### src/rtl/config_loader.sv
`default_nettype none
// ============================================================================
// Module   : config_loader
// Purpose  : Streams per-PE configuration entries from a valid/stop source
//            into a PE array. Entries are taken in PE-major order with the
//            context index running fastest. When the final entry has been
//            written, the block issues a single start_exec pulse.
// Option   : define CONFIG_LOADER_ID_CHECK_EN so that each entry's cfg_pe_id
//            is checked against the expected PE. A mismatch locks the FSM in
//            ERROR until reset.
// Revision : 1.0 - initial release
// ============================================================================
module config_loader #(
    parameter int PE_NUM                  = 16,
    parameter int PE_ID_WIDTH             = 4,
    parameter int CONTEXT_SIZE_BIT_LENGTH = 4,
    parameter int INPUT_NUM_BIT_LENGTH    = 3,
    parameter int NEIGHBOR_PE_NUM         = 4,
    parameter int OPERATION_BIT_LENGTH    = 4,
    parameter int DATA_WIDTH              = 16
) (
    input  logic                               clk,
    input  logic                               reset,
    input  logic                               load_start,
    input  logic [CONTEXT_SIZE_BIT_LENGTH-1:0] load_context_max_id,
    input  logic                               cfg_valid,
    output logic                               cfg_stop,
    input  logic [PE_ID_WIDTH-1:0]             cfg_pe_id,
    input  logic [INPUT_NUM_BIT_LENGTH-1:0]    cfg_input_PE_index_1,
    input  logic [INPUT_NUM_BIT_LENGTH-1:0]    cfg_input_PE_index_2,
    input  logic [NEIGHBOR_PE_NUM-1:0]         cfg_output_PE_index,
    input  logic [OPERATION_BIT_LENGTH-1:0]    cfg_op,
    input  logic [DATA_WIDTH-1:0]              cfg_const_data,
    output logic [INPUT_NUM_BIT_LENGTH-1:0]    config_input_PE_index_1,
    output logic [INPUT_NUM_BIT_LENGTH-1:0]    config_input_PE_index_2,
    output logic [NEIGHBOR_PE_NUM-1:0]         config_output_PE_index,
    output logic [OPERATION_BIT_LENGTH-1:0]    config_op,
    output logic [DATA_WIDTH-1:0]              config_const_data,
    output logic [CONTEXT_SIZE_BIT_LENGTH-1:0] config_index,
    output logic [PE_NUM-1:0]                  write_config_data,
    output logic [CONTEXT_SIZE_BIT_LENGTH-1:0] mapping_context_max_id,
    output logic                               start_exec,
    output logic                               busy,
    output logic                               done,
    output logic                               error
);

    typedef enum logic [2:0] {
        S_IDLE  = 3'd0,
        S_LOAD  = 3'd1,
        S_FLUSH = 3'd2,
        S_START = 3'd3,
        S_RUN   = 3'd4,
        S_ERROR = 3'd5
    } state_t;

    state_t                             r_state;
    state_t                             w_next;
    logic [PE_ID_WIDTH-1:0]             r_pe_cnt;
    logic [CONTEXT_SIZE_BIT_LENGTH-1:0] r_ctx_cnt;
    logic [CONTEXT_SIZE_BIT_LENGTH-1:0] r_max_id;
    logic [PE_NUM-1:0]                  r_wr;
    logic [CONTEXT_SIZE_BIT_LENGTH-1:0] r_idx;
    logic [INPUT_NUM_BIT_LENGTH-1:0]    r_in1;
    logic [INPUT_NUM_BIT_LENGTH-1:0]    r_in2;
    logic [NEIGHBOR_PE_NUM-1:0]         r_outp;
    logic [OPERATION_BIT_LENGTH-1:0]    r_op;
    logic [DATA_WIDTH-1:0]              r_data;

    logic w_accept;
    logic w_load_req;
    logic w_last;
    logic w_ctx_wrap;
    logic w_id_bad;
    logic w_write;

    // A load is only honoured from IDLE or RUN; any other state ignores it.
    assign w_load_req = load_start && ((r_state == S_IDLE) || (r_state == S_RUN));
    assign w_accept   = (r_state == S_LOAD) && cfg_valid;
    assign w_ctx_wrap = (r_ctx_cnt == r_max_id);
    assign w_last     = w_ctx_wrap && (r_pe_cnt == PE_ID_WIDTH'(PE_NUM - 1));

`ifdef CONFIG_LOADER_ID_CHECK_EN
    assign w_id_bad = (cfg_pe_id != r_pe_cnt);
`else
    // The PE id is deliberately ignored in this build.
    logic w_unused_pe_id;
    assign w_unused_pe_id = ^cfg_pe_id;
    assign w_id_bad       = 1'b0;
`endif

    assign w_write = w_accept && !w_id_bad;

    // State register.
    always_ff @(posedge clk) begin
        if (reset) r_state <= S_IDLE;
        else       r_state <= w_next;
    end

    // Next-state decode and state-derived status outputs.
    always_comb begin
        w_next     = r_state;
        cfg_stop   = 1'b1;
        busy       = 1'b0;
        done       = 1'b0;
        error      = 1'b0;
        start_exec = 1'b0;
        case (r_state)
            S_IDLE: begin
                if (load_start) w_next = S_LOAD;
            end
            S_LOAD: begin
                cfg_stop = 1'b0;
                busy     = 1'b1;
                if (w_accept) begin
                    if (w_id_bad)    w_next = S_ERROR;
                    else if (w_last) w_next = S_FLUSH;
                end
            end
            S_FLUSH: begin
                busy   = 1'b1;
                w_next = S_START;
            end
            S_START: begin
                busy       = 1'b1;
                start_exec = 1'b1;
                w_next     = S_RUN;
            end
            S_RUN: begin
                done = 1'b1;
                if (load_start) w_next = S_LOAD;
            end
            S_ERROR: begin
`ifdef CONFIG_LOADER_ID_CHECK_EN
                error = 1'b1;
`else
                error = 1'b0;
`endif
            end
            default: w_next = S_IDLE;
        endcase
    end

    // Entry position counters and the latched per-PE context count.
    always_ff @(posedge clk) begin
        if (reset) begin
            r_pe_cnt  <= '0;
            r_ctx_cnt <= '0;
            r_max_id  <= '0;
        end else if (w_load_req) begin
            r_pe_cnt  <= '0;
            r_ctx_cnt <= '0;
            r_max_id  <= load_context_max_id;
        end else if (w_write) begin
            if (w_ctx_wrap) begin
                r_ctx_cnt <= '0;
                r_pe_cnt  <= r_pe_cnt + 1'b1;
            end else begin
                r_ctx_cnt <= r_ctx_cnt + 1'b1;
            end
        end
    end

    // Broadcast register: strobe lasts one cycle, fields hold between writes.
    always_ff @(posedge clk) begin
        if (reset) begin
            r_wr   <= '0;
            r_idx  <= '0;
            r_in1  <= '0;
            r_in2  <= '0;
            r_outp <= '0;
            r_op   <= '0;
            r_data <= '0;
        end else begin
            r_wr <= w_write ? (PE_NUM'(1) << r_pe_cnt) : '0;
            if (w_write) begin
                r_idx  <= r_ctx_cnt;
                r_in1  <= cfg_input_PE_index_1;
                r_in2  <= cfg_input_PE_index_2;
                r_outp <= cfg_output_PE_index;
                r_op   <= cfg_op;
                r_data <= cfg_const_data;
            end
        end
    end

    assign write_config_data       = r_wr;
    assign config_index            = r_idx;
    assign config_input_PE_index_1 = r_in1;
    assign config_input_PE_index_2 = r_in2;
    assign config_output_PE_index  = r_outp;
    assign config_op               = r_op;
    assign config_const_data       = r_data;
    assign mapping_context_max_id  = r_max_id;

endmodule
`default_nettype wire

### config.mk
export PLATFORM = ihp-sg13g2
export DESIGN_NAME = config_loader
export DESIGN_NICKNAME = d
export VERILOG_FILES = /design/src/rtl/config_loader.sv
export SDC_FILE = /design/constraint.sdc
export NUM_CORES = 1
export LEC_CHECK = 0
export ABC_CLOCK_PERIOD_IN_PS = 3500
export BUFFER_PORTS_ARGS = -buffer_cell sg13g2_buf_2
export CAP_MARGIN = 20
export CORE_MARGIN = 24
export CORE_UTILIZATION = 55
export DETAILED_ROUTE_END_ITERATION = 7
export HOLD_SLACK_MARGIN = 0.08
export PLACE_DENSITY = 0.87
export SLEW_MARGIN = 25
export SYNTH_ARGS = -nofsm -noshare
export SYNTH_HDL_FRONTEND = slang
export SYNTH_SLANG_ARGS = --single-unit
### constraint.sdc
create_clock -name clk -period 3.5 [get_ports clk]
set_clock_uncertainty 0.2 [all_clocks]
set_input_delay 1.05 -clock clk [delete_from_list [all_inputs] [get_ports clk]]
set_output_delay 1.05 -clock clk [all_outputs]
set_load 0.01 [all_outputs]
After elaboration in Yosys (flattened, before gate mapping)
Cells that the tools add are included.

Add/subtract/negate cells: 2. Equal/unequal tests: 10. Shift-type cells: 1. Muxes and demuxes: 9. Bitwise operators: 2. Reduce and logical (&&, ||, !) cells: 11.

Operator list (count): 1-bit by 4-bit << shifter with 16-bit output (first input constant) (1); 3-bit one-hot mux with 5 select lines (1); 3-bit two-way mux (3); 4-bit by 1-bit adder with 4-bit output (second input constant) (2); 3-bit by 2-bit == test with 1-bit output (second input constant) (2); 3-bit == test (second input constant) (2); 2-bit OR reduction (3); 4-bit == test (1); 4-bit == test (second input constant) (1); 1-bit two-way mux (4); 4-bit two-way mux (1); 2-bit != test (second input constant) (2); 4-bit AND reduction (1); 3-bit by 1-bit == test with 1-bit output (second input constant) (1); 1-bit logical AND (3); 3-bit zero test (1); 3-bit OR reduction (1); 2-bit by 1-bit != test with 1-bit output (second input constant) (1); 1-bit inverter (2); 2-bit AND reduction (1); 1-bit logical OR (1).

Register bits after elaboration: 65. Input bits: 42. Output and inout bits: 59.

Longest topological paths before layout
Gate-level depths: netlist of run 1.

Depth after elaboration: 5. Gate-level depth with buffers: 6. Depth with buffers taken out: 4.

Worst setup path before layout of run 1
OpenSTA, ideal clock, no wires.

Kind: in2reg. Start: input port cfg_valid. End: register r_pe_cnt[2]. Library setup time: 0.122 ns. Arrival time: 1.547 ns. Data required time: 3.178 ns. Slack: 1.631 ns. Stages: 4. Path through: nand4_1 > buf_1 > nor3_1 > mux2_1.

Longest elaborated chain between the ends: 2.

RTL lines: from (decl) (RTL line 26) `input logic cfg_valid,`; 1-bit logical AND (RTL line 79) `assign w_accept = (r_state == S_LOAD) && cfg_valid;`; 2-bit AND reduction (no line); to (signal assigned) (RTL line 157) `r_pe_cnt <= r_pe_cnt + 1'b1;`; to (decl) (RTL line 59) `logic [PE_ID_WIDTH-1:0] r_pe_cnt;`.

Every way passes these cells. A chain may end at the register's enable or synchronous reset.

Worst setup path in the final report of run 1
Start: register r_state[1]. End: output port done.

Longest elaborated chain between the ends: 2.

RTL lines: from (decl) (RTL line 57) `state_t r_state;`; from (signal assigned) (RTL line 97) `else r_state <= w_next;`; 3-bit == test (RTL line 108) `case (r_state)`; 1-bit two-way mux (RTL line 108); to (decl) (RTL line 44) `output logic done,`.

Every way passes these cells.

==> flow_metrics.env, run 1 <==
export IMPL_grt_pass1_vias=2480
export IMPL_gr_usage_all_layers_pct=7.17
export IMPL_cts_buffers_inserted=17
export IMPL_gr_total_overflow=0
export IMPL_reg2regPathDepth=7
export IMPL_initial_core_util_pct=58.7
export IMPL_worst_hold_slack_ns=0.0968
export IMPL_design_area_sq_um=6920
export IMPL_boundaryPins=101
export IMPL_layout_common_cells="buf_2 (95), nand2_1 (76), dfrbpq_1 (65), tiehi (65), a21oi_1 (47)"
export IMPL_tap_cell_count=0
export IMPL_holdBufCountCts=0
export IMPL_path_class="flip-flop to output pin"
export IMPL_clk_pin_slew_ns=0.03
export IMPL_hold_end="config_const_data[7]$_SDFFE_PP0P_"
export IMPL_hold_class="flip-flop to flip-flop"
export IMPL_status="complete, but fails checks"
export IMPL_cts_sinks=65
export IMPL_drc=0
export IMPL_worstSetupEndpointType="output pin"
export IMPL_whs_path_depth=2
export IMPL_die_height_microns=144
export IMPL_postCtsSetupBuffers=0
export IMPL_yosysTopAreaCell="dfrbpq_1"
export IMPL_synth_area_top_cells="dfrbpq_1 (62%), nand2_1 (11%), a21oi_1 (8.3%), nor2_1 (2.4%), buf_1 (1.8%)"
export IMPL_clk_latency_ns=0.33
export IMPL_final_min_clock_period_ns=2.27
export IMPL_yosysSeqAreaShare_pct=62.3
export IMPL_grt_pass1_wl_microns=16700
export IMPL_hold_violations=0
export IMPL_drv_fanout=1
export IMPL_crit_path_max_fanout=7
export IMPL_drive_gt1_share_pct=23.7
export IMPL_final_common_cell="buf_2"
export IMPL_required_ns=2.25
export IMPL_portBuffers=95
export IMPL_core_area_sq_um=8710
export IMPL_cts_resized=0
export IMPL_synth_seq_cells=65
export IMPL_worstPathArrival_ns=1.02
export IMPL_insertedDiodeCount=0
export IMPL_cts_htree_levels=4
export IMPL_ys_flop_type="dfrbpq_1"
export IMPL_start_kind="flip-flop"
export IMPL_antenna_found_initial=0
export IMPL_layout_nets=510
export IMPL_setup_tns_final_ns=0
export IMPL_gp_congestion=0.514
export IMPL_totalWireLength_microns=10700
export IMPL_drt_vias_per_instance=4.89
export IMPL_r2r_start="r_state[0]$_SDFFE_PP0P_"
export IMPL_cap_viol_max_count=0
export IMPL_drt_pre_antenna_iters=4
export IMPL_wire_per_inst_microns=22.3
export IMPL_drtIter0Drc=157
export IMPL_fillers=373
export IMPL_place_area_sq_um=6440
export IMPL_fp_dieW_microns=144
export IMPL_ir_drop_v=0.00472
export IMPL_final_core_util_pct=79.4
export IMPL_finalCritPeriodShare_pct=64.7
export IMPL_synth_warnings=1
export IMPL_synth_avg_cell_area_sq_um=17.8
export IMPL_slew_headroom_pct=84.1
export IMPL_synth_top_area_share_pct=62.3
export IMPL_rows=24
export IMPL_violations="fanout limit"
export IMPL_power_density_nw_per_um2=246
export IMPL_holdCritStartpoint="config_const_data[7]$_SDFFE_PP0P_"
export IMPL_cts_root_buf="buf_4"
export IMPL_rsz0062_at_grt="false"
export IMPL_netlist_instances=288
export IMPL_grt_max_degree=17
export IMPL_p_leak_uw=0.152
export IMPL_r2r_end="config_output_PE_index[0]$_SDFFE_PP0P_"
export IMPL_place_hpwl_microns=8340
export IMPL_setup_viol=0
export IMPL_cts_path_max_buffers=2
export IMPL_ys_types=28
export IMPL_fmaxAchievable_ghz=0.441
export IMPL_synth_area_sq_um=5110
export IMPL_cts_tree="built"
export IMPL_die_area_sq_um=20900
export IMPL_finalMaxSlewViolations=0
export IMPL_num_vias=2352
export IMPL_r2r_slack_ns=1.76
export IMPL_tightest_slew_ns=0.399
export IMPL_area_growth_pct=35.3
export IMPL_postRouteAntennaNets=0
[logic make-up (layout without fill, tap and decap cells)]
family	Yosys count	count (layout)	synth area share, %
AND/OR/NAND/NOR	135	135	21.9
flip-flops	65	65	62.3
AO/OA/AOI/OAI	55	55	9.83
buffers and inverters	23	152	3.34
XOR/XNOR	6	6	1.70
other	2	66	0.284
multiplexers	2	2	0.710
[worst max path at each step]
stage | cells past startpoint | endpoint | from
6_report | 4 | done | r_state[1]$_SDFFE_PP0P_
5_1_grt | 4 | done | r_state[1]$_SDFFE_PP0P_
4_1_cts | 4 | done | r_state[1]$_SDFFE_PP0P_
3_5_place_dp | 7 | config_output_PE_index[0]$_SDFFE_PP0P_ | cfg_valid
3_3_place_gp | 7 | config_output_PE_index[1]$_SDFFE_PP0P_ | cfg_valid
2_1_floorplan | 4 | r_pe_cnt[2]$_SDFFE_PP0P_ | cfg_valid
[flip-flops by register name, summed over array words and instances, names as in the netlist, 4 cells and up]
signal / count
config_const_data: 16
write_config_data: 16
config_index: 4
config_op: 4
config_output_PE_index: 4
mapping_context_max_id: 4
r_ctx_cnt: 4
r_pe_cnt: 4
[power breakdown]
group	total [uW]	switching, uW	internal, uW
registers	1040	7.11	1030
clock network	574	217	357
logic	93.4	56.8	36.5
[per-layer routing]
layer	part of all wire (%)	wire length [microns]	vias up	GRT usage [%]
Metal1	-	-	1321	-
Metal2	58	6190	1007	19.2
Metal3	41	4380	24	10.4
Metal4	1.3	135	0	0.129
Metal5	0	0	-	0
[critical path, stage by stage, from the launching register on]
cell and delay, ns:
dfrbpq_1 0.23, nor2_2 0.10, buf_1 0.16, and2_1 0.11, buf_2 0.08
[through the flow]
step / instances / power (uW) / setup slack, ns
2_1_floorplan: 352 / 1100 / 1.63
3_3_place_gp: 449 / 1130 / 1.11
3_5_place_dp: 449 / 1140 / 1.06
4_1_cts: 481 / 1710 / 1.22
5_1_grt: 481 / 1760 / 1.15
6_report: 481 / 1700 / 1.23
[synthesized netlist by cell type (all sizes together) (5+ instances only)]
cell type,instances
nand2,76
dfrbpq,65
a21oi,47
buf,19
nor2,18
nand3,8
o21ai,7
nor3,6
nor4,5
xnor2,5
[layout make-up]
class	count	area [sq um]	area share (%)
inverters	4	21.8	0.315
tie cells	66	479	6.93
multi-input cells	198	1740	25.2
clock inverters	15	81.6	1.18
flip-flops and latches	65	3180	46.0
clock buffers	17	392	5.67
repair buffers	116	1010	14.7
Note: power is estimated with default switching activity, not from simulation.
==> run 2, diff against run 1 <==
--- a/config.mk
+++ b/config.mk
@@ -5,14 +5,14 @@
 export SDC_FILE = /design/constraint.sdc
 export NUM_CORES = 1
 export LEC_CHECK = 0
-export ABC_CLOCK_PERIOD_IN_PS = 3500
+export ABC_CLOCK_PERIOD_IN_PS = 2350
 export BUFFER_PORTS_ARGS = -buffer_cell sg13g2_buf_2
 export CAP_MARGIN = 20
 export CORE_MARGIN = 24
-export CORE_UTILIZATION = 55
+export CORE_UTILIZATION = 51
 export DETAILED_ROUTE_END_ITERATION = 7
 export HOLD_SLACK_MARGIN = 0.08
-export PLACE_DENSITY = 0.87
+export PLACE_DENSITY = 0.81
 export SLEW_MARGIN = 25
 export SYNTH_ARGS = -nofsm -noshare
 export SYNTH_HDL_FRONTEND = slang
==> constraint.sdc (replaced) <==
create_clock -name clk -period 2.35 [get_ports clk]
set_clock_uncertainty 0.2 [all_clocks]
set_input_delay 0.705 -clock clk [delete_from_list [all_inputs] [get_ports clk]]
set_output_delay 0.705 -clock clk [all_outputs]
set_load 0.01 [all_outputs]
==> run 2 against run 1 <==
The run still ends with fanout limit unresolved. Sequential share of layout area down 0.16 points. First-iteration DRC count shrank 24%. Clock power increased by 48%. Via count grew 0.47%. Largest cell class unchanged. Highest routed layer is now Metal5.
==> flow_metrics.env, run 2 (synthesis results as in run 1) <==
export IMPL_drt_pre_antenna_iters=4
export IMPL_clk_pin_slew_ns=0.03
export IMPL_gr_total_overflow=0
export IMPL_antenna_found_initial=0
export IMPL_num_vias=2363
export IMPL_hold_class="flip-flop to flip-flop"
export IMPL_portBuffers=95
export IMPL_drt_vias_per_instance=4.88
export IMPL_initial_core_util_pct=54.2
export IMPL_cts_sinks=65
export IMPL_holdBufCountCts=0
export IMPL_totalWireLength_microns=10600
export IMPL_finalCritPeriodShare_pct=78.4
export IMPL_path_delay_family="simple AND/OR/NAND/NOR gates"
export IMPL_finalNonFillerCells=484
export IMPL_globalRoutemetal4Util_pct=0.0210
export IMPL_fillers=427
export IMPL_die_height_microns=148
export IMPL_busiest_layer="Metal2"
export IMPL_clk_latency_ns=0.33
export IMPL_layout_nets=513
export IMPL_boundaryPins=101
export IMPL_worstSetupEndpointType="output pin"
export IMPL_grt_use_metal3_pct=11.0
export IMPL_grt_max_degree=17
export IMPL_r2r_end="r_pe_cnt[2]$_SDFFE_PP0P_"
export IMPL_crit_buf_inv=1
export IMPL_finalMaxSlewViolations=0
export IMPL_hold_violations=0
export IMPL_dp_cells=452
export IMPL_p_leak_uw=0.196
export IMPL_drv_fanout=1
export IMPL_final_min_clock_period_ns=1.84
export IMPL_max_stage_delay_ns=0.20
export IMPL_holdCritStartpoint="config_const_data[5]$_SDFFE_PP0P_"
export IMPL_finalPower_uw=2530
export IMPL_cts_htree_levels=4
export IMPL_setup_viol=0
export IMPL_wire_per_inst_microns=21.9
export IMPL_gr_usage_all_layers_pct=6.84
export IMPL_status="complete, but fails checks"
export IMPL_worst_path_max_delay_cell="dfrbpq_1"
export IMPL_cts_tree="built"
export IMPL_drtIter0Drc=120
export IMPL_setup_tns_final_ns=0
export IMPL_die_area_sq_um=21900
export IMPL_use_metal2_pct=17.0
export IMPL_seq_area_sq_um=3180
export IMPL_power_density_nw_per_um2=365
export IMPL_drive_gt1_share_pct=23.8
export IMPL_cts_root_buf="buf_4"
export IMPL_hold_end="config_const_data[5]$_SDFFE_PP0P_"
export IMPL_drc=0
export IMPL_ir_drop_v=0.00714
export IMPL_final_core_util_pct=73.6
export IMPL_worst_hold_slack_ns=0.0957
export IMPL_postRouteAntennaNets=0
export IMPL_startpoint="r_state[0]$_SDFFE_PP0P_"
export IMPL_cap_viol_max_count=0
export IMPL_final_common_cell="buf_2"
export IMPL_cts_path_max_buffers=2
export IMPL_violations="fanout limit"
export IMPL_tightest_slew_ns=0.317
export IMPL_whs_path_depth=2
export IMPL_grt_pass1_vias=2589
export IMPL_insertedDiodeCount=0
export IMPL_area_growth_pct=35.7
export IMPL_grt_pass1_wl_microns=16500
export IMPL_fp_dieW_microns=148
export IMPL_rsz0062_at_grt="false"
export IMPL_layout_common_cells="buf_2 (96), nand2_1 (76), dfrbpq_1 (65), tiehi (65), a21oi_1 (47)"
export IMPL_required_ns=1.44
export IMPL_path_class="flip-flop to output pin"
export IMPL_worstPathArrival_ns=0.94
export IMPL_r2r_slack_ns=0.87
export IMPL_fmaxAchievable_ghz=0.543
export IMPL_rows=25
export IMPL_start_kind="flip-flop"
export IMPL_crit_chain="nor2b_2 -> and2_1 -> buf_2"
export IMPL_tap_cell_count=0
export IMPL_reg2regPathDepth=4
export IMPL_cts_resized=0
export IMPL_gp_congestion=0.545
export IMPL_r2r_start="r_ctx_cnt[0]$_SDFFE_PP0P_"
export IMPL_cts_buffers_inserted=17
export IMPL_core_area_sq_um=9430
export IMPL_slew_headroom_pct=87.3
export IMPL_postCtsSetupBuffers=0
export IMPL_crit_path_max_fanout=6
export IMPL_multi_input_area_sq_um=1740
export IMPL_place_hpwl_microns=8520
==> run 2: worst max path at each step <==
| stage | to | cells past startpoint |
|---|---|---|
| floorplan | r_pe_cnt[2]$_SDFFE_PP0P_ | 4 |
| global placement | r_ctx_cnt[3]$_SDFFE_PP0P_ | 6 |
| detailed placement | r_ctx_cnt[3]$_SDFFE_PP0P_ | 6 |
| CTS | start_exec | 3 |
| global route | start_exec | 3 |
| finish | start_exec | 3 |
==> run 2: worst register-to-register path, delay by kind of cell (launching register included) <==
family,cells,stage delay [ns]
simple gates,2,0.55
flops,1,0.25
mux,1,0.21
xor+xnor,1,0.15
==> run 2: where the power goes <==
group | switching, uW | total [uW] | internal [uW]
clock network | 317 | 848 | 531
registers | 10.8 | 1540 | 1530
logic | 83.2 | 138 | 55.1
total | 411 | 2530 | 2120
==> run 2: stage by stage <==
stage                     instance area [sq um]  setup slack, ns
after floorplan                            5580            0.826
after global placement                     6470            0.495
after detailed placement                   6470            0.493
after CTS                                  6940            0.502
after global routing                       6940            0.430
final                                      6940            0.508
==> run 2: cell type report <==
cell class                 count  area share [%]
clock inverter                15            1.18
tie                           66            6.90
sequential                    65            45.9
inverter                       4           0.314
clock buffer                  17            5.65
multi-input combinational    198            25.1
timing repair buffer         119            15.0
==> run 2: layer usage <==
layer	up-vias	wire length, microns	part of all wire (%)
Metal1	1321	-	-
Metal2	1005	5810	55
Metal3	35	4540	43
Metal4	2	221	2.1
Metal5	-	9	0.085
==> run 3, diff against run 2 <==
--- a/config.mk
+++ b/config.mk
@@ -5,7 +5,7 @@
 export SDC_FILE = /design/constraint.sdc
 export NUM_CORES = 1
 export LEC_CHECK = 0
-export ABC_CLOCK_PERIOD_IN_PS = 2350
+export ABC_CLOCK_PERIOD_IN_PS = 1950
 export BUFFER_PORTS_ARGS = -buffer_cell sg13g2_buf_2
 export CAP_MARGIN = 20
 export CORE_MARGIN = 24
==> constraint.sdc (replaced) <==
create_clock -name clk -period 1.95 [get_ports clk]
set_clock_uncertainty 0.2 [all_clocks]
set_input_delay 0.585 -clock clk [delete_from_list [all_inputs] [get_ports clk]]
set_output_delay 0.585 -clock clk [all_outputs]
set_load 0.01 [all_outputs]
==> run 3 against run 2 <==
The run still ends with fanout limit unresolved. Sequential share of layout area is 0.14 points lower. Core utilization increased by 0.23 points. Critical path depth unchanged. First-iteration DRC count grew 41%. Register-to-register slack worse by 0.36 ns. Via count rose by 2.9%. Worst hold slack got worse by 0.00068 ns. Worst setup slack worse by 0.28 ns. Highest routed layer is now Metal4.
==> flow_metrics.env, run 3 (synthesis results as in run 1) <==
export IMPL_status="complete, but fails checks"
export IMPL_violations="fanout limit"
export IMPL_power_density_nw_per_um2=439
export IMPL_crit_path_max_fanout=7
export IMPL_clk_pin_slew_ns=0.03
export IMPL_design_area_sq_um=6960
export IMPL_drt_pre_antenna_iters=4
export IMPL_postCtsSetupBuffers=0
export IMPL_tightest_slew_ns=0.341
export IMPL_slew_headroom_pct=86.4
export IMPL_boundaryPins=101
export IMPL_cts_tree="built"
export IMPL_area_growth_pct=36.2
export IMPL_setup_ws_ns=0.226
export IMPL_grt_max_degree=17
export IMPL_totalWireLength_microns=10700
export IMPL_r2r_start="r_ctx_cnt[1]$_SDFFE_PP0P_"
export IMPL_final_common_cell="buf_2"
export IMPL_gr_total_overflow=0
export IMPL_place_ws_ns=0.269
export IMPL_cap_viol_max_count=0
export IMPL_rows=25
export IMPL_fmaxAchievable_ghz=0.580
export IMPL_layout_nets=516
export IMPL_num_vias=2431
export IMPL_fp_dieW_microns=148
export IMPL_ir_drop_v=0.00695
export IMPL_grt_pass1_vias=2525
export IMPL_drive_gt1_share_pct=23.6
export IMPL_worstPathArrival_ns=0.94
export IMPL_hold_class="flip-flop to flip-flop"
export IMPL_holdBufCountCts=0
export IMPL_die_area_sq_um=21900
export IMPL_finalMaxSlewViolations=0
export IMPL_p_leak_uw=0.190
export IMPL_cts_path_max_buffers=2
export IMPL_required_ns=1.16
export IMPL_dp_cells=455
export IMPL_cts_sinks=65
export IMPL_cts_resized=0
export IMPL_grt_pass1_wl_microns=16500
export IMPL_tap_cell_count=0
export IMPL_drc=0
export IMPL_worstSetupEndpointType="output pin"
export IMPL_fillers=458
export IMPL_initial_core_util_pct=54.2
export IMPL_layout_common_cells="buf_2 (96), nand2_1 (76), dfrbpq_1 (65), tiehi (65), a21oi_1 (47)"
export IMPL_multi_input_area_sq_um=1740
export IMPL_insertedDiodeCount=0
export IMPL_core_area_sq_um=9430
export IMPL_drt_vias_per_instance=4.99
export IMPL_drv_fanout=1
export IMPL_place_hpwl_microns=8550
export IMPL_setup_viol=0
export IMPL_setup_tns_final_ns=0
export IMPL_finalCritPeriodShare_pct=88.4
export IMPL_clk_latency_ns=0.33
export IMPL_path_class="flip-flop to output pin"
export IMPL_cts_htree_levels=4
export IMPL_gr_usage_all_layers_pct=6.86
export IMPL_hold_violations=0
export IMPL_holdCritStartpoint="config_op[2]$_SDFFE_PP0P_"
export IMPL_cts_buffers_inserted=17
export IMPL_whs_path_depth=2
export IMPL_start_kind="flip-flop"
export IMPL_r2r_end="r_pe_cnt[3]$_SDFFE_PP0P_"
export IMPL_drtIter0Drc=169
export IMPL_r2r_slack_ns=0.51
export IMPL_postRouteAntennaNets=0
export IMPL_rsz0062_at_grt="false"
export IMPL_gp_congestion=0.541
export IMPL_reg2regPathDepth=4
export IMPL_wire_per_inst_microns=21.9
export IMPL_portBuffers=95
export IMPL_hold_end="config_op[2]$_SDFFE_PP0P_"
export IMPL_finalNonFillerCells=487
export IMPL_antenna_found_initial=0
export IMPL_seq_area_sq_um=3180
export IMPL_place_area_sq_um=6490
export IMPL_die_height_microns=148
export IMPL_final_min_clock_period_ns=1.72
export IMPL_cts_root_buf="buf_4"
-- run 3: area by class of cell --
class	count	share of cell area, %
inverter	4	0.313
tie	66	6.88
multi-input combinational	198	25.0
sequential	65	45.7
clock buffer	17	5.63
clock inverter	15	1.17
timing repair buffer	122	15.2
-- run 3: worst max path at each step --
stage | end | start
2_1_floorplan | r_pe_cnt[2]$_SDFFE_PP0P_ | cfg_valid
3_3_place_gp | config_output_PE_index[2]$_SDFFE_PP0P_ | cfg_valid
3_5_place_dp | config_input_PE_index_2[1]$_SDFFE_PP0P_ | cfg_valid
4_1_cts | start_exec | r_state[2]$_SDFFE_PP0P_
5_1_grt | start_exec | r_state[0]$_SDFFE_PP0P_
6_report | start_exec | r_state[2]$_SDFFE_PP0P_
-- run 3: report_power, final --
| group | switching, uW | total, uW | internal, uW |
|---|---|---|---|
| sequential | 12.7 | 1860 | 1850 |
| combinational | 102 | 169 | 67.4 |
| clock | 386 | 1030 | 640 |
-- run 3: critical path: stages (launching register included) --
cell	delay [ns]
dfrbpq_1	0.24
nor2b_2	0.13
and2_1	0.14
buf_2	0.10
-- run 3: metal layers --
layer | vias to the layer above | track usage (%) | wire length (microns) | share of wire, %
Metal2 | 1049 | 17.7 | 5790 | 54
Metal3 | 50 | 10.5 | 4630 | 43
Metal4 | 0 | 0.105 | 239 | 2.2
Metal5 | - | 0 | 0 | 0
Metal1 | 1332 | - | - | -
-- run 3: per-stage QoR --
stage               total power, uW  hold slack, ns  utilization, %
floorplan                      1970          0.0891               -
global placement               2040          0.0844            68.8
detailed placement             2050          0.0898            68.8
CTS                            3070          0.0989            73.8
global route                   3160           0.114            73.8
finish                         3060          0.0950            73.8
